**src/rtl/hsv_core_commit.sv**
```systemverilog
`default_nettype none
// ============================================================================
// Module   : hsv_core_commit
// Purpose  : In-order retirement stage of the hsv_core pipeline. Selects the
//            execution unit whose instruction carries the current
//            commit_token, retires it (register-file write plus ctrl_* event
//            pulses) and runs the commit side of the pipeline flush
//            handshake.
// Ports    : clk_core / rst_core_n        clock, async active-low reset
//            valid_i / ready_o            per-unit commit handshake
//            in_*                         per-unit commit_data fields
//            rf_wr_*                      register-file write port
//            commit_token                 token of next instruction to retire
//            ctrl_*                       events towards ctrlstatus
//            ctrl_begin_irq               interrupt demand from ctrlstatus
//            flush_req / flush_ack_commit global flush handshake
// Revision : 1.0 - initial release
// ============================================================================
module hsv_core_commit #(
  parameter int NUM_UNITS = 5,
  parameter int TOKEN_W   = 2
) (
  input  logic                         clk_core,
  input  logic                         rst_core_n,
  input  logic [NUM_UNITS-1:0]         valid_i,
  output logic [NUM_UNITS-1:0]         ready_o,
  input  logic [NUM_UNITS*TOKEN_W-1:0] in_token,
  input  logic [NUM_UNITS*32-1:0]      in_pc,
  input  logic [NUM_UNITS*32-1:0]      in_next_pc,
  input  logic [NUM_UNITS*5-1:0]       in_rd,
  input  logic [NUM_UNITS*32-1:0]      in_rd_value,
  input  logic [NUM_UNITS-1:0]         in_writeback,
  input  logic [NUM_UNITS-1:0]         in_exception,
  input  logic [NUM_UNITS*5-1:0]       in_cause,
  input  logic [NUM_UNITS*32-1:0]      in_tval,
  input  logic [NUM_UNITS-1:0]         in_mode_return,
  input  logic [NUM_UNITS-1:0]         in_wait_irq,
  output logic                         rf_wr_en,
  output logic [4:0]                   rf_wr_addr,
  output logic [31:0]                  rf_wr_data,
  output logic [TOKEN_W-1:0]           commit_token,
  output logic                         ctrl_commit,
  output logic                         ctrl_flush_begin,
  output logic                         ctrl_trap,
  output logic [4:0]                   ctrl_trap_cause,
  output logic [31:0]                  ctrl_trap_value,
  output logic                         ctrl_mode_return,
  output logic                         ctrl_wait_irq,
  output logic [31:0]                  ctrl_next_pc,
  input  logic                         ctrl_begin_irq,
  input  logic                         flush_req,
  output logic                         flush_ack_commit
);

  localparam logic [1:0] c_st_run        = 2'd0;
  localparam logic [1:0] c_st_flush_wait = 2'd1;
  localparam logic [1:0] c_st_flush_ack  = 2'd2;

  logic [1:0]           r_state, w_state_next;
  logic [TOKEN_W-1:0]   r_token, w_token_next;
  logic                 r_rf_wr_en, w_rf_wr_en;
  logic [4:0]           r_rf_wr_addr, w_rf_wr_addr;
  logic [31:0]          r_rf_wr_data, w_rf_wr_data;
  logic                 r_commit, w_commit;
  logic                 r_flush_begin, w_flush_begin;
  logic                 r_trap, w_trap;
  logic [4:0]           r_trap_cause, w_trap_cause;
  logic [31:0]          r_trap_value, w_trap_value;
  logic                 r_mode_return, w_mode_return;
  logic                 r_wait_irq, w_wait_irq;
  logic [31:0]          r_next_pc, w_next_pc;
  logic                 r_flush_ack, w_flush_ack;

  // Selected-unit view of commit_data
  logic [NUM_UNITS-1:0] w_grant;
  logic                 w_has_cand;
  logic [31:0]          w_sel_pc, w_sel_next_pc, w_sel_rd_value, w_sel_tval;
  logic [4:0]           w_sel_rd, w_sel_cause;
  logic                 w_sel_wb, w_sel_exc, w_sel_mret, w_sel_wfi;
  logic                 w_retire, w_special;

  // Lowest-index unit holding the current token wins; others stay stalled.
  always_comb begin
    w_grant        = '0;
    w_has_cand     = 1'b0;
    w_sel_pc       = '0;
    w_sel_next_pc  = '0;
    w_sel_rd       = '0;
    w_sel_rd_value = '0;
    w_sel_wb       = 1'b0;
    w_sel_exc      = 1'b0;
    w_sel_cause    = '0;
    w_sel_tval     = '0;
    w_sel_mret     = 1'b0;
    w_sel_wfi      = 1'b0;
    for (int u = 0; u < NUM_UNITS; u++) begin
      if (!w_has_cand && valid_i[u] &&
          (in_token[u*TOKEN_W +: TOKEN_W] == r_token)) begin
        w_has_cand     = 1'b1;
        w_grant[u]     = 1'b1;
        w_sel_pc       = in_pc[u*32 +: 32];
        w_sel_next_pc  = in_next_pc[u*32 +: 32];
        w_sel_rd       = in_rd[u*5 +: 5];
        w_sel_rd_value = in_rd_value[u*32 +: 32];
        w_sel_wb       = in_writeback[u];
        w_sel_exc      = in_exception[u];
        w_sel_cause    = in_cause[u*5 +: 5];
        w_sel_tval     = in_tval[u*32 +: 32];
        w_sel_mret     = in_mode_return[u];
        w_sel_wfi      = in_wait_irq[u];
      end
    end
  end

  // An interrupt demand blocks the retire, so the candidate is not consumed.
  assign w_retire  = (r_state == c_st_run) && w_has_cand && !ctrl_begin_irq;
  assign w_special = w_sel_exc || w_sel_mret || w_sel_wfi;

  // Outside RUN every unit is drained: accepted and discarded.
  assign ready_o = (r_state != c_st_run) ? {NUM_UNITS{1'b1}}
                 : (w_retire ? w_grant : '0);

  // State and output registers
  always_ff @(posedge clk_core or negedge rst_core_n) begin
    if (!rst_core_n) begin
      r_state       <= c_st_run;
      r_token       <= '0;
      r_rf_wr_en    <= 1'b0;
      r_rf_wr_addr  <= '0;
      r_rf_wr_data  <= '0;
      r_commit      <= 1'b0;
      r_flush_begin <= 1'b0;
      r_trap        <= 1'b0;
      r_trap_cause  <= '0;
      r_trap_value  <= '0;
      r_mode_return <= 1'b0;
      r_wait_irq    <= 1'b0;
      r_next_pc     <= '0;
      r_flush_ack   <= 1'b0;
    end else begin
      r_state       <= w_state_next;
      r_token       <= w_token_next;
      r_rf_wr_en    <= w_rf_wr_en;
      r_rf_wr_addr  <= w_rf_wr_addr;
      r_rf_wr_data  <= w_rf_wr_data;
      r_commit      <= w_commit;
      r_flush_begin <= w_flush_begin;
      r_trap        <= w_trap;
      r_trap_cause  <= w_trap_cause;
      r_trap_value  <= w_trap_value;
      r_mode_return <= w_mode_return;
      r_wait_irq    <= w_wait_irq;
      r_next_pc     <= w_next_pc;
      r_flush_ack   <= w_flush_ack;
    end
  end

  // Next-state logic
  always_comb begin
    w_state_next = r_state;
    case (r_state)
      c_st_run: begin
        // A normal retire coinciding with flush_req still completes here;
        // the transition to FLUSH_WAIT happens on the same edge.
        if (ctrl_begin_irq || (w_retire && w_special) || flush_req)
          w_state_next = c_st_flush_wait;
      end
      c_st_flush_wait: begin
        if (flush_req)
          w_state_next = c_st_flush_ack;
      end
      c_st_flush_ack: begin
        if (!flush_req)
          w_state_next = c_st_run;
      end
      default: w_state_next = c_st_run;
    endcase
  end

  // Output logic (values registered on the next edge)
  always_comb begin
    w_token_next  = r_token;
    w_rf_wr_en    = 1'b0;
    w_rf_wr_addr  = r_rf_wr_addr;
    w_rf_wr_data  = r_rf_wr_data;
    w_commit      = 1'b0;
    w_flush_begin = 1'b0;
    w_trap        = 1'b0;
    w_trap_cause  = r_trap_cause;
    w_trap_value  = r_trap_value;
    w_mode_return = 1'b0;
    w_wait_irq    = 1'b0;
    w_next_pc     = r_next_pc;
    w_flush_ack   = (w_state_next == c_st_flush_ack);

    if (r_state == c_st_run) begin
      if (ctrl_begin_irq) begin
        w_flush_begin = 1'b1;
        if (w_has_cand)
          w_next_pc = w_sel_pc;
      end else if (w_retire) begin
        w_token_next = r_token + TOKEN_W'(1);
        if (w_sel_exc) begin
          // Exception outranks mret/wfi and suppresses the write.
          w_trap        = 1'b1;
          w_trap_cause  = w_sel_cause;
          w_trap_value  = w_sel_tval;
          w_next_pc     = w_sel_pc;
          w_flush_begin = 1'b1;
        end else begin
          w_commit      = 1'b1;
          w_next_pc     = w_sel_next_pc;
          w_rf_wr_en    = w_sel_wb && (w_sel_rd != 5'd0);
          w_rf_wr_addr  = w_sel_rd;
          w_rf_wr_data  = w_sel_rd_value;
          w_mode_return = w_sel_mret;
          w_wait_irq    = w_sel_wfi;
          w_flush_begin = w_sel_mret || w_sel_wfi;
        end
      end
    end

    // The token restarts from zero once the flush is acknowledged.
    if (w_state_next == c_st_flush_ack)
      w_token_next = '0;
  end

  assign rf_wr_en         = r_rf_wr_en;
  assign rf_wr_addr       = r_rf_wr_addr;
  assign rf_wr_data       = r_rf_wr_data;
  assign commit_token     = r_token;
  assign ctrl_commit      = r_commit;
  assign ctrl_flush_begin = r_flush_begin;
  assign ctrl_trap        = r_trap;
  assign ctrl_trap_cause  = r_trap_cause;
  assign ctrl_trap_value  = r_trap_value;
  assign ctrl_mode_return = r_mode_return;
  assign ctrl_wait_irq    = r_wait_irq;
  assign ctrl_next_pc     = r_next_pc;
  assign flush_ack_commit = r_flush_ack;

endmodule
`default_nettype wire

```
**config.mk**
```make
export PLATFORM = ihp-sg13g2
export DESIGN_NAME = hsv_core_commit
export DESIGN_NICKNAME = d
export VERILOG_FILES = /design/src/rtl/hsv_core_commit.sv
export SDC_FILE = /design/constraint.sdc
export NUM_CORES = 1
export LEC_CHECK = 0
export ABC_CLOCK_PERIOD_IN_PS = 3370
export BUFFER_PORTS_ARGS = -buffer_cell sg13g2_buf_4
export CORE_AREA = 25 25 267 270
export CTS_BUF_LIST = sg13g2_buf_4
export DETAILED_ROUTE_END_ITERATION = 16
export DIE_AREA = 0 0 292 295
export GPL_TIMING_DRIVEN = 0
export PLACE_DENSITY_LB_ADDON = 0.12
export SYNTH_ARGS = -nofsm -noshare
export SYNTH_HDL_FRONTEND = slang
export SYNTH_SLANG_ARGS = --single-unit
```
**constraint.sdc**
```tcl
create_clock -name clk_core -period 3.37 [get_ports clk_core]
set_clock_uncertainty 0.1 [all_clocks]
set_input_delay 1.011 -clock clk_core [delete_from_list [all_inputs] [get_ports clk_core]]
set_output_delay 1.011 -clock clk_core [all_outputs]
set_load 0.02 [all_outputs]
```
======== Word-level counts from Yosys, hierarchy flattened ========
Cells that the tools add are included.
storage, ports and cells
  memories ................................ 0
  logic and storage cells ................. 157
  latch bits .............................. 0
  input port bits ......................... 729
  output and inout bits ................... 120
  memory bits (read-only) ................. 0
  RAM bits ................................ 0
  register bits ........................... 117
cells by class
  div/mod/pow operators ................... 0
  add/sub/neg operators ................... 1
  shifts and indexed selects .............. 0
  mux-type cells .......................... 97
  equal/unequal tests ..................... 10
  $mul .................................... 0
  $lt $le $gt $ge ......................... 0
  reduce and logical (&&, ||, !) cells .... 33
  bitwise gates (word level) .............. 2
operator list
  cell                                                                     count
  32-bit 2-to-1 mux                                                        24
  5-bit 2-to-1 mux                                                         12
  1-bit 2-to-1 mux                                                         53
  2-bit 2-to-1 mux                                                         7
  1-bit logical AND                                                        13
  2-bit == test                                                            5
  4-bit AND reduction                                                      2
  2-bit nonzero test                                                       4
  2-bit case mux with 3 select lines                                       1
  3-bit AND reduction                                                      2
  1-bit zero test                                                          5
  1-bit logical OR                                                         5
  5-bit nonzero test                                                       1
  2-bit == test, second input constant                                     2
  2-bit by 1-bit inequality test with 1-bit output, second input constant  2
  2-bit by 1-bit adder with 2-bit output, second input constant            1
  2-bit by 1-bit == test with 1-bit output, second input constant          1
  2-bit zero test                                                          1
  1-bit inverter                                                           2

======== Logic depth before layout (Yosys ltp) ========
Gate-level depths: netlist of run 1.
  word-level depth ........................ 29
  mapped depth ............................ 13

======== Worst setup path before layout of run 1 ========
Ideal clock, no wire load.
  path kind ............................... input to output
  start point ............................. in in_token[0]
  end point ............................... out ready_o[2]
  data required time ...................... 2.259 ns
  path buffers ............................ 4
  stages on the path ...................... 8
  setup slack ............................. 0.269 ns
  data arrival time ....................... 1.990 ns
  path through ............................ xnor2_1 > and3_1 > buf_4 > buf_2 > buf_1 > buf_1 > nor4_1 > nand2b_1
between the ends
  cells in the longest elaborated chain, start to end .. 23
  elaborated cells on any way between the ends .. 24
RTL lines
  element                          RTL line  source
  start: declaration               27        input logic [NUM_UNITS*TOKEN_W-1:0] in_token,
  2-bit == test (*)                98        (in_token[u*TOKEN_W +: TOKEN_W] == r_token)) begin
  1-bit logical AND (*)            97        if (!w_has_cand && valid_i[u] &&
  1-bit 2-to-1 mux (*)             97
  1-bit zero test                  97
  1-bit logical AND (2 in series)  97
  1-bit 2-to-1 mux (*)             97
  1-bit zero test                  97
  1-bit logical AND (2 in series)  97
  [... 2 more ...]                 -
  1-bit logical AND (2 in series)  97
  1-bit 2-to-1 mux                 97
  1-bit zero test                  97
  1-bit logical AND (2 in series)  97
  1-bit 2-to-1 mux                 97
  1-bit logical AND (2 in series)  116       assign w_retire = (r_state == c_st_run) && w_has_cand && !ctrl_begin_irq;
  5-bit 2-to-1 mux (*)             121       : (w_retire ? w_grant : '0);
  5-bit 2-to-1 mux (*)             120       assign ready_o = (r_state != c_st_run) ? {NUM_UNITS{1'b1}}
  end: declaration                 26        output logic [NUM_UNITS-1:0] ready_o,
Every way passes the cells marked *; elsewhere a longest branch is shown, timed or not.

======== Worst setup path after layout of run 1 ========
  start point ............................. in in_token[3]
  end point ............................... out ready_o[1]
between the ends
  cells in the longest elaborated chain, start to end .. 19
  elaborated cells on any way between the ends .. 20
RTL lines
  element                          RTL line
  2-bit == test (*)                98
  1-bit logical AND (*)            97
  1-bit 2-to-1 mux                 97
  1-bit zero test                  97
  1-bit logical AND (2 in series)  97
  1-bit 2-to-1 mux                 97
  1-bit zero test                  97
  1-bit logical AND (2 in series)  97
  1-bit 2-to-1 mux                 97
  1-bit zero test                  97
  1-bit logical AND (2 in series)  97
  1-bit 2-to-1 mux                 97
  1-bit logical AND (2 in series)  116
  5-bit 2-to-1 mux (*)             121
  5-bit 2-to-1 mux (*)             120
Marked as above.

==> results of run 1 <==
==> repair_timing <==
item | in CTS | in global routing
cloned | 0 | 0
endpoints found under the setup margin | 13 | 7
setup buffers | 1 | 10
resized for setup | 37 | 14
pin swaps | 2 | 8
==> cell usage after synthesis (all sizes together) <==
cell type  instances
nand4              1
xnor2             12
a22oi            143
or2                1
and2               5
nor3               7
nand3             70
a21oi             69
nand2            105
and4               1
and3               4
nand2b             2
mux2              73
inv               76
nor4               3
a21o               2
buf              135
nor2              52
a221oi           141
dfrbpq           116
o21ai            146
nand3b             1
xor2               2
==> metal layers <==
layer / vias up / GRT usage / wire, µm
Metal5: - / 0.0004391 / 316
Metal3: 699 / 0.2779 / 52680
Metal1: 6648 / - / -
Metal4: 28 / 0.003838 / 5203
Metal2: 6977 / 0.3504 / 48470
==> worst max-delay path, delay by kind of cell <==
family                 cells  cell delay (ps)
XOR/XNOR                   1              100
AND/OR/NAND/NOR            2              230
AO/OA/AOI/OAI              1              100
buffers and inverters      8              720
==> final timing paths <==
| check | slack (ps) | end | cells past startpoint |
|---|---|---|---|
| worst max-delay path | 90 | ready_o[1] | 12 |
| min in group asynchronous | 1140 | rf_wr_data[8]$_DFFE_PN0P_ | 3 |
| worst min register to register | 190 | ctrl_next_pc[17]$_DFFE_PN0P_ | 2 |
| worst min-delay path | 190 | ctrl_next_pc[17]$_DFFE_PN0P_ | 2 |
| worst max register to register | 510 | rf_wr_data[1]$_DFFE_PN0P_ | 16 |
| max in group asynchronous | 1380 | rf_wr_data[4]$_DFFE_PN0P_ | 5 |
==> stage by stage <==
stage / TNS, ps / cell area [µm²] / total power [mW] / worst slack [ps]
finish: 0 / 31100 / 8.188 / 89.86
global route: -23.87 / 31100 / 8.617 / -23.87
CTS: -30.00 / 30840 / 8.103 / -30.00
detailed placement: -21890 / 29830 / 7.062 / -1011
global placement: -508.5 / 28800 / 6.810 / -313.8
floorplan: 0 / 16510 / 4.764 / 268.8
==> registers in the layout, indices dropped and copies added, names as in the netlist, 2 cells and up <==
register,flops
rf_wr_data,32
ctrl_trap_cause,5
ctrl_next_pc,32
commit_token,2
rf_wr_addr,5
ctrl_trap_value,32
==> power by group through the flow <==
stage	logic [mW]	clock network (mW)	registers, mW
2_1_floorplan	1.78	0	2.99
3_3_place_gp	4.05	0	2.76
3_5_place_dp	4.28	0	2.78
4_1_cts	4.37	0.972	2.76
5_1_grt	4.76	1.05	2.80
6_report	4.46	0.971	2.76
==> cells by family after synthesis <==
logic type	after synthesis
AOI/OAI and AO/OA	501
xor gates and xnor gates	14
buffers and inverters	211
DFF	116
muxes	73
and+or+nand+nor	252
==> area by class of cell <==
type / count / area (µm²) / share of cell area
timing repair buffer: 1001 / 13640 / 0.4387
multi-input combinational: 840 / 9165 / 0.2946
sequential: 116 / 5683 / 0.1827
buffer: 134 / 1422 / 0.04573
clock buffer: 49 / 711.2 / 0.02287
inverter: 76 / 413.7 / 0.01330
clock inverter: 12 / 65.32 / 0.002100
==> summary.txt, run 1 <==
Clocking
  – CTS Buffer Depth: 3
  – Clock slew at reported path FFs: 40 ps
  – Max H-tree Level: 5
  – Skew-Pair Late Insertion Delay: 390 ps
  – CTS Root Cell: buf_4
  – CTS Buf Count: just under 50
  – # hold bufs at CTS: 0
  – Clock net sink count: 116
  – TritonCTS clock tree: done

Logic synthesis
  – Xor and xnor area share after synthesis: 0.01231
  – Top cells by area, synth: dfrbpq_1 34%, a221oi_1 12%, a22oi_1 9.4%
  – Main combinational cell family by area after synthesis: compound AO/OA/AOI/OAI gates
  – Syn_nets: 1,896
  – Post-synthesis sequential element count: 116
  – Yosys top cell area share: 0.3443
  – Cell taking the most area after synthesis: dfrbpq_1
  – Seq/Total Area, Yosys: 0.3443
  – Syn Area/Cell: roughly 14 µm²
  – Mapped cell area: around 17,000 µm²
  – Simple-Gate Fraction of Synth Area: 0.1238
  – Cells after synthesis: 1,167
  – Post-synthesis mux area share: 0.08025
  – Post-synthesis compound-gate area fraction: 0.3377
  – YS warnings: 1
  – Synth cell types: 28

Cells and area
  – Number of diodes: 0
  – Share of cells above drive strength 1: 0.4331
  – Layout area overhead: 88.41%
  – Post-layout util: 0.5325
  – Fill cells: between 3,000 and 4,000
  – Final net count: 2,947
  – Non-filler cells, final: between 2,000 and 2,500
  – Most frequent cells in the layout: 908 x buf_4, 224 x buf_1, 146 x o21ai_1
  – Commonest non-fill, non-tap cell in the layout: buf_4

Status
  – Status: complete, but fails checks
  – Failing checks: fanout limit

STA
  – Fmax: 304.9 MHz
  – Slew @ Worst Pin: 367.8 ps
  – Max_slew headroom: 0.8533
  – Final period util: 0.9733
  – RSZ-0062 raised after global routing: yes
  – Max-fanout violation count: 1
  – Fin. Hold Viols: 0
  – Slew Limit Fails: 0
  – Final setup violation count: 0
  – Minimum clock period: 3280 ps
  – Hold slack: 186.8 ps

Worst setup path
  – Crit. Startpoint: in_token[3]
  – Worst path slowest cell: and3_2
  – Crit path kind: input pin to output port
  – Cells along the critical path: buf_4 > xnor2_1 > and3_2 > buf_8 > buf_8 > buf_8 > buf_8 > buf_8 > buf_8 > nand2_1 > o21ai_1 > buf_4
  – Critical Path Start Type: input pin
  – Critical Path Max Stage Delay: 180 ps
  – WP data required: 2260 ps
  – Critical Path AT: roughly 2200 ps
  – Cell mode on critical path: buf_8
  – Nature of the critical path endpoint: output port
  – Peak fanout along the critical path: 8
  – Worst R2R Start: commit_token[0]$_DFFE_PN0P_

Global routing
  – Initial antenna violation count: 0
  – Vias in the first global route: 14,791
  – Grt ovf: 0
  – First-pass GRT wire length: 140.5 mm
  – Largest net degree at the start of global routing: 17
  – Total GRT Usage: 0.1564

Placed design
  – GP Congestion: 0.6679
  – Placed instance count: 2,155
  – HPWL Detailed: roughly 95 mm
  – IO buf count: around 850

Power and ir drop
  – Comb pwr share: 0.545
  – Pwr per Cell Area: 263.3 nW/µm²
  – Internal: between 5 and 6 mW
  – Psw: 3.054 mW
  – Flop pwr share: 0.337
  – Leak Pwr: 1987 nW
  – Sw Ratio: 0.3730
  – VDD IR max: 8879 µV
  – Clock group share of total power: 0.119

Route
  – DR vias: 14,352
  – Routed wire length: 106.7 mm
  – DRT Pass-1 Iters: 5
  – DR DRC count: 0
  – WL/cell: 47.88 µm
  – Routed Antenna Nets: 0
  – Drt via density: 6.442
  – First-iteration detailed-routing DRC count: between 1,000 and 1,500

Worst hold path
  – Hold WC Path Type: register to register
  – Worst hold start: ctrl_next_pc[17]$_DFFE_PN0P_

Die
  – Die Span X: 292 µm
  – Die height: a little under 300 µm
  – Initial Util: 0.2826
  – Number of well taps: 0
  – IO Count: 849
  – Die ar.: 86,140 µm²
  – Core Area: 58,410 µm²
  – Rows: 64

Run
  – Max cap viols: 0
(Power assumes the default switching activity.)
==> run 2: changes to the inputs <==
--- a/config.mk
+++ b/config.mk
@@ -7,10 +7,10 @@
 export LEC_CHECK = 0
 export ABC_CLOCK_PERIOD_IN_PS = 3370
 export BUFFER_PORTS_ARGS = -buffer_cell sg13g2_buf_4
-export CORE_AREA = 25 25 267 270
+export CORE_AREA = 20 20 270 273
 export CTS_BUF_LIST = sg13g2_buf_4
 export DETAILED_ROUTE_END_ITERATION = 16
-export DIE_AREA = 0 0 292 295
+export DIE_AREA = 0 0 290 293
 export GPL_TIMING_DRIVEN = 0
 export PLACE_DENSITY_LB_ADDON = 0.12
 export SYNTH_ARGS = -nofsm -noshare
==> run 2 against run 1 <==
  * The flow still finishes with violations (fanout limit)
  * Die area shrank 1.4%
  * First-iteration DRC count shrank 11%
  * Count of clock-buffer cells in the layout is the same
  * Worst setup slack gained 14 ps
  * Via count shrank 1.3%
  * Largest power group unchanged
  * Largest cell class unchanged
==> summary.txt, run 2 (synthesis results as in run 1) <==
Clocking
  – Clock slew at reported path FFs: 40 ps (about the same)
  – CTS Buffer Depth: 3 (unchanged)
  – # hold bufs at CTS: 0 (unchanged)
  – Skew-Pair Late Insertion Delay: 390 ps (about the same)
  – Clock net sink count: 116 (unchanged)
  – Max H-tree Level: 5 (unchanged)
  – CTS Buf Count: 49 (unchanged)
  – TritonCTS clock tree: done
  – CTS Root Cell: buf_4

Global routing
  – Largest net degree at the start of global routing: 17 (unchanged)
  – Grt ovf: 0 (unchanged)
  – First-pass GRT wire length: 140.0 mm (-0.31%)
  – Initial antenna violation count: 0 (unchanged)
  – Total GRT Usage: 0.1566 (+0.0001820)
  – Vias in the first global route: 14,892 (+0.68%)

Worst hold path
  – Hold Path Stages: 2 (unchanged)
  – Worst Hold Path EP: ctrl_next_pc[21]$_DFFE_PN0P_
  – Hold WC Path Type: register to register
  – Worst hold start: ctrl_next_pc[21]$_DFFE_PN0P_

Worst setup path
  – Nature of the critical path endpoint: output port
  – R2R cell count: 15 (-1)
  – WP data required: 2260 ps (about the same)
  – Critical Path Start Type: input pin
  – Critical Path AT: 2160 ps (about the same)
  – Critical R2R Capture: rf_wr_data[0]$_DFFE_PN0P_
  – Peak fanout along the critical path: 8 (unchanged)
  – Crit path kind: input pin to output port
  – Reg2reg setup slack: 590 ps (+80 ps)
  – Worst R2R Start: commit_token[1]$_DFFE_PN0P_
  – Crit. Startpoint: in_token[1]

STA
  – Final setup violation count: 0 (unchanged)
  – Fmax: 306.1 MHz (+0.41%)
  – Final period util: 0.9693 (-0.004020)
  – Minimum clock period: 3267 ps (-13.55 ps)
  – Final setup margin: 103.4 ps (+13.55 ps)
  – Fin. Hold Viols: 0 (unchanged)
  – Max-fanout violation count: 1 (unchanged)
  – RSZ-0062 raised after global routing: no
  – Slew Limit Fails: 0 (unchanged)
  – Slew @ Worst Pin: 353.6 ps (-14.27 ps)
  – Max_slew headroom: 0.8590 (+0.005691)

Die
  – Die ar.: 84,970 µm² (-1.4%)
  – IO Count: 849 (unchanged)
  – Rows: 66 (+3.1%)
  – Core Area: 62,270 µm² (+6.6%)
  – Die height: 293 µm (-0.68%)
  – Die Span X: 290 µm (-0.68%)
  – Initial Util: 0.2651 (-0.01753)
  – Number of well taps: 0 (unchanged)

Route
  – Routed wire length: 104.0 mm (-2.5%)
  – Routed Antenna Nets: 0 (unchanged)
  – Drt via density: 6.367 (-1.2%)
  – DRT Pass-1 Iters: 5 (unchanged)
  – First-iteration detailed-routing DRC count: 1,210 (-11%)
  – WL/cell: 46.71 µm (-2.4%)
  – DR vias: 14,172 (-1.3%)
  – DR DRC count: 0 (unchanged)

Power and ir drop
  – VDD IR max: 9093 µV (+2.4%)
  – Pwr per Cell Area: 263.1 nW/µm² (about the same)
  – Sw Ratio: 0.3732 (about the same)
  – Internal: 5.116 mW (-0.31%)
  – Leak Pwr: 2231 nW (+12%)
  – Pwr Total: 8.165 mW (-0.28%)
  – Flop pwr share: 0.338 (about the same)
  – Comb pwr share: 0.542 (-0.003)
  – Clock group share of total power: 0.120 (about the same)
  – Psw: 3.047 mW (-0.25%)

Cells and area
  – Final net count: 2,945 (-0.068%)
  – Number of diodes: 0 (unchanged)
  – Most frequent cells in the layout: 909 x buf_4, 225 x buf_1, 146 x o21ai_1
  – Commonest non-fill, non-tap cell in the layout: buf_4
  – Share of cells above drive strength 1: 0.4331 (about the same)
  – Layout area overhead: 87.99%
  – Fill cells: 3,712 (+8.8%)

Placed design
  – Pre-CTS WS: -1053 ps (-42.09 ps)
  – GP Congestion: 0.6695 (+0.24%)
  – IO buf count: 847 (unchanged)
  – HPWL Detailed: 92.89 mm (-2.5%)

Run
  – Max cap viols: 0 (unchanged)

Status
  – Status: complete, but fails checks
  – Failing checks: fanout limit
## run 2: worst max path at each step
| stage | to |
|---|---|
| floorplan | ready_o[2] |
| global placement | ready_o[2] |
| detailed placement | ready_o[2] |
| CTS | ready_o[3] |
| global route | ready_o[1] |
| finish | ready_o[4] |
## run 2: what timing repair did
item,4_1_cts,5_1_grt
resized for setup,50,4
endpoints found under the setup margin,17,11
setup buffers,2,10
pin swaps,3,3
## run 2: layout make-up
cell class              count  area, µm²  share of cell area
repair buffers           1002      13660              0.4403
multi-input cells         840       9168              0.2954
clock inverters            12      65.32            0.002105
inverters                  76      413.7             0.01333
plain buffers             131       1330             0.04285
flip-flops and latches    116       5683              0.1831
clock buffers              49      711.2             0.02292
## run 2: through the flow
step | util | hold slack [ps] | cell area [µm²] | instances | TNS [ps]
3_5_place_dp | 0.4792 | 178.4 | 29840 | 2157 | -26140
4_1_cts | 0.4983 | 190.3 | 31030 | 2219 | 0
5_1_grt | 0.4984 | 201.5 | 31040 | 2226 | 0
3_3_place_gp | 0.4626 | 173.8 | 28800 | 2014 | -682.7
2_1_floorplan | - | 220.9 | 16510 | 1167 | 0
6_report | 0.4984 | 188.6 | 31040 | 2226 | 0
## run 2: routing by layer
metal   track usage  wire, µm  vias to the layer above
Metal2       0.3486     46920                     6896
Metal3       0.2766     51630                      621
Metal5            0       238                        -
Metal4     0.008822      5182                       14
Metal1            -         -                     6641
## run 2: worst max-delay path, cell delays in order
cell,delay (ps)
buf_4,60
xnor2_1,100
and3_2,150
buf_16,100
nor3_2,180
buf_2,200
nand2_2,110
o21ai_1,110
buf_4,140
## run 2: power by group through the flow
stage,Combinational [mW],Sequential (mW),Clock (mW)
finish,4.43,2.76,0.977
global route,4.76,2.79,1.05
CTS,4.42,2.76,0.977
detailed placement,4.29,2.78,0
global placement,4.06,2.77,0
floorplan,1.78,2.99,0
==> run 3: changes to the inputs <==
--- a/config.mk
+++ b/config.mk
@@ -13,6 +13,7 @@
 export DIE_AREA = 0 0 290 293
 export GPL_TIMING_DRIVEN = 0
 export PLACE_DENSITY_LB_ADDON = 0.12
+export SLEW_MARGIN = 10
 export SYNTH_ARGS = -nofsm -noshare
 export SYNTH_HDL_FRONTEND = slang
 export SYNTH_SLANG_ARGS = --single-unit
==> constraint.sdc (replaced) <==
create_clock -name clk_core -period 3.37 [get_ports clk_core]
set_clock_uncertainty 0.1 [all_clocks]
set_input_delay 1.011 -clock clk_core [delete_from_list [all_inputs] [get_ports clk_core]]
set_output_delay 1.011 -clock clk_core [all_outputs]
set_load 0.05 [all_outputs]
==> run 3 against run 2 <==
  * The run still ends with fanout limit unresolved
  * Sequential share of layout area down 0.057 points
  * Clock power about the same
  * Routed wire length about the same
  * Cell area up 0.31%
  * Sequential cell count unchanged
  * Maximum frequency down 0.92%
  * Power up 7.2%
  * Worst setup slack worse by 30 ps
  * Final cell count up 0.18%
  * Die area unchanged
  * Non-clock buffer count up 4
  * Hold slack about the same
  * Critical endpoint unchanged
  * Highest routed layer unchanged
==> summary.txt, run 3 (synthesis results as in run 1) <==
Global routing
  – Grt ovf: 0 (unchanged)
  – Total GRT Usage: 0.1566 (unchanged)
  – Vias in the first global route: 14,893 (+0.0067%)
  – Largest net degree at the start of global routing: 17 (unchanged)
  – First-pass GRT wire length: 140.0 mm (unchanged)
  – Initial antenna violation count: 0 (unchanged)

STA
  – Final period util: 0.9784 (+0.009040)
  – Max_slew headroom: 0.8569 (-0.002047)
  – Final setup violation count: 0 (unchanged)
  – Max-fanout violation count: 1 (unchanged)
  – Slew @ Worst Pin: 358.7 ps (+5.131 ps)
  – Slew Limit Fails: 0 (unchanged)
  – Fmax: 303.3 MHz (-0.92%)
  – Fin. Hold Viols: 0 (unchanged)
  – Minimum clock period: 3297 ps (+30.46 ps)
  – Setup TNS: 0 ps (unchanged)

Power and ir drop
  – Leak Pwr: 2228 nW (-0.17%)
  – VDD IR max: 9694 µV (+6.6%)
  – Pwr per Cell Area: 281.0 nW/µm² (+6.8%)
  – Pwr Total: 8.749 mW (+7.2%)

Die
  – Die ar.: 84,970 µm² (unchanged)
  – Die height: 293 µm (unchanged)
  – Rows: 66 (unchanged)
  – Initial Util: 0.2651 (unchanged)
  – Number of well taps: 0 (unchanged)
  – Core Area: 62,270 µm² (unchanged)
  – IO Count: 849 (unchanged)
  – Die Span X: 290 µm (unchanged)

Route
  – DR vias: 14,148 (-0.17%)
  – Routed Antenna Nets: 0 (unchanged)
  – First-iteration detailed-routing DRC count: 1,212 (+0.17%)
  – WL/cell: 46.60 µm (-0.23%)
  – Drt via density: 6.344 (-0.35%)
  – DRT Pass-1 Iters: 5 (unchanged)
  – Routed wire length: 103.9 mm (about the same)
  – DR DRC count: 0 (unchanged)

Status
  – Failing checks: fanout limit
  – Status: complete, but fails checks

Clocking
  – Clock slew at reported path FFs: 40 ps (about the same)
  – TritonCTS clock tree: done
  – Clock net sink count: 116 (unchanged)
  – CTS Root Cell: buf_4
  – Skew-Pair Late Insertion Delay: 390 ps (about the same)
  – CTS Buf Count: 49 (unchanged)
  – # hold bufs at CTS: 0 (unchanged)
  – CTS Buffer Depth: 3 (unchanged)
  – Max H-tree Level: 5 (unchanged)

Worst setup path
  – Critical Path AT: 2190 ps (+30 ps)
  – Crit path kind: input pin to output port
  – Critical Path Start Type: input pin
  – Peak fanout along the critical path: 8 (unchanged)
  – Nature of the critical path endpoint: output port
  – WP data required: 2260 ps (about the same)
  – R2R cell count: 15 (unchanged)

Placed design
  – HPWL Detailed: 92.89 mm (unchanged)
  – IO buf count: 847 (unchanged)
  – GP Congestion: 0.6695 (unchanged)

Worst hold path
  – Hold Path Stages: 2 (unchanged)
  – Hold WC Path Type: register to register

Run
  – Max cap viols: 0 (unchanged)

Cells and area
  – Final net count: 2,949 (+0.14%)
  – Most frequent cells in the layout: 910 x buf_4, 227 x buf_1, 146 x o21ai_1
  – Post-layout util: 0.4999 (+0.001545)
  – Layout area overhead: 88.57%
  – Number of diodes: 0 (unchanged)
  – Share of cells above drive strength 1: 0.4332 (about the same)
  – Commonest non-fill, non-tap cell in the layout: buf_4
run 3: changes by cell type in the layout (fill, tap and decap cells not counted):
cell,previous run,this run
buf_1,225,227
buf_16,7,9
buf_4,909,910
buf_8,13,12
run 3: cell type report:
class / instances / area, µm²
sequential: 116 / 5683
clock buffer: 49 / 711.2
fill: 3709 / 31140
inverter: 76 / 413.7
multi-input combinational: 840 / 9168
timing repair buffer: 1005 / 13710
buffer: 132 / 1377
clock inverter: 12 / 65.32
run 3: power breakdown:
group	total (mW)	internal [mW]	switching [mW]
Combinational	5.01	2.04	2.97
Clock	0.977	0.540	0.435
Sequential	2.76	2.57	0.197
Total	8.75	5.15	3.60
run 3: metrics by stage:
stage / cell area [µm²] / setup WS, ps / instances / hold WS [ps]
4_1_cts: 31040 / 1.667 / 2220 / 190.3
5_1_grt: 31130 / -0.7763 / 2230 / 201.5
3_3_place_gp: 28800 / -408.7 / 2014 / 173.8
6_report: 31130 / 72.94 / 2230 / 188.8
3_5_place_dp: 29840 / -1074 / 2157 / 178.4
2_1_floorplan: 16510 / 95.50 / 1167 / 266.2
run 3: critical path: stages:
cell and delay [ps]:
buf_4 60, xnor2_1 100, and3_2 150, buf_16 100, nor3_2 180, buf_2 200, nand2_2 110, o21ai_1 110
buf_4 160
run 3: routing by layer:
metal,vias up,global-route usage,wire length (µm)
Metal1,6650,-,-
Metal2,6891,0.3486,46750
Metal4,12,0.008822,5340
Metal5,-,0,83
Metal3,595,0.2766,51750
run 3: final timing paths:
kind                                                 to  slack [ps]                         start
max reg2reg                   rf_wr_data[0]$_DFFE_PN0P_         540   commit_token[1]$_DFFE_PN0P_
min in group asynchronous   commit_token[1]$_DFFE_PN0P_        1150                    rst_core_n
min reg2reg                ctrl_next_pc[21]$_DFFE_PN0P_         190  ctrl_next_pc[21]$_DFFE_PN0P_
max in group asynchronous    rf_wr_data[27]$_DFFE_PN0P_        1300                    rst_core_n
max                                          ready_o[4]          70                   in_token[1]
min                        ctrl_next_pc[21]$_DFFE_PN0P_         190  ctrl_next_pc[21]$_DFFE_PN0P_
run 3: repair_timing:
item	in CTS	in global routing
resized for setup	51	7
endpoints found under the hold margin	0	0
endpoints found under the setup margin	18	10
setup buffers	3	12
pin swaps	3	4
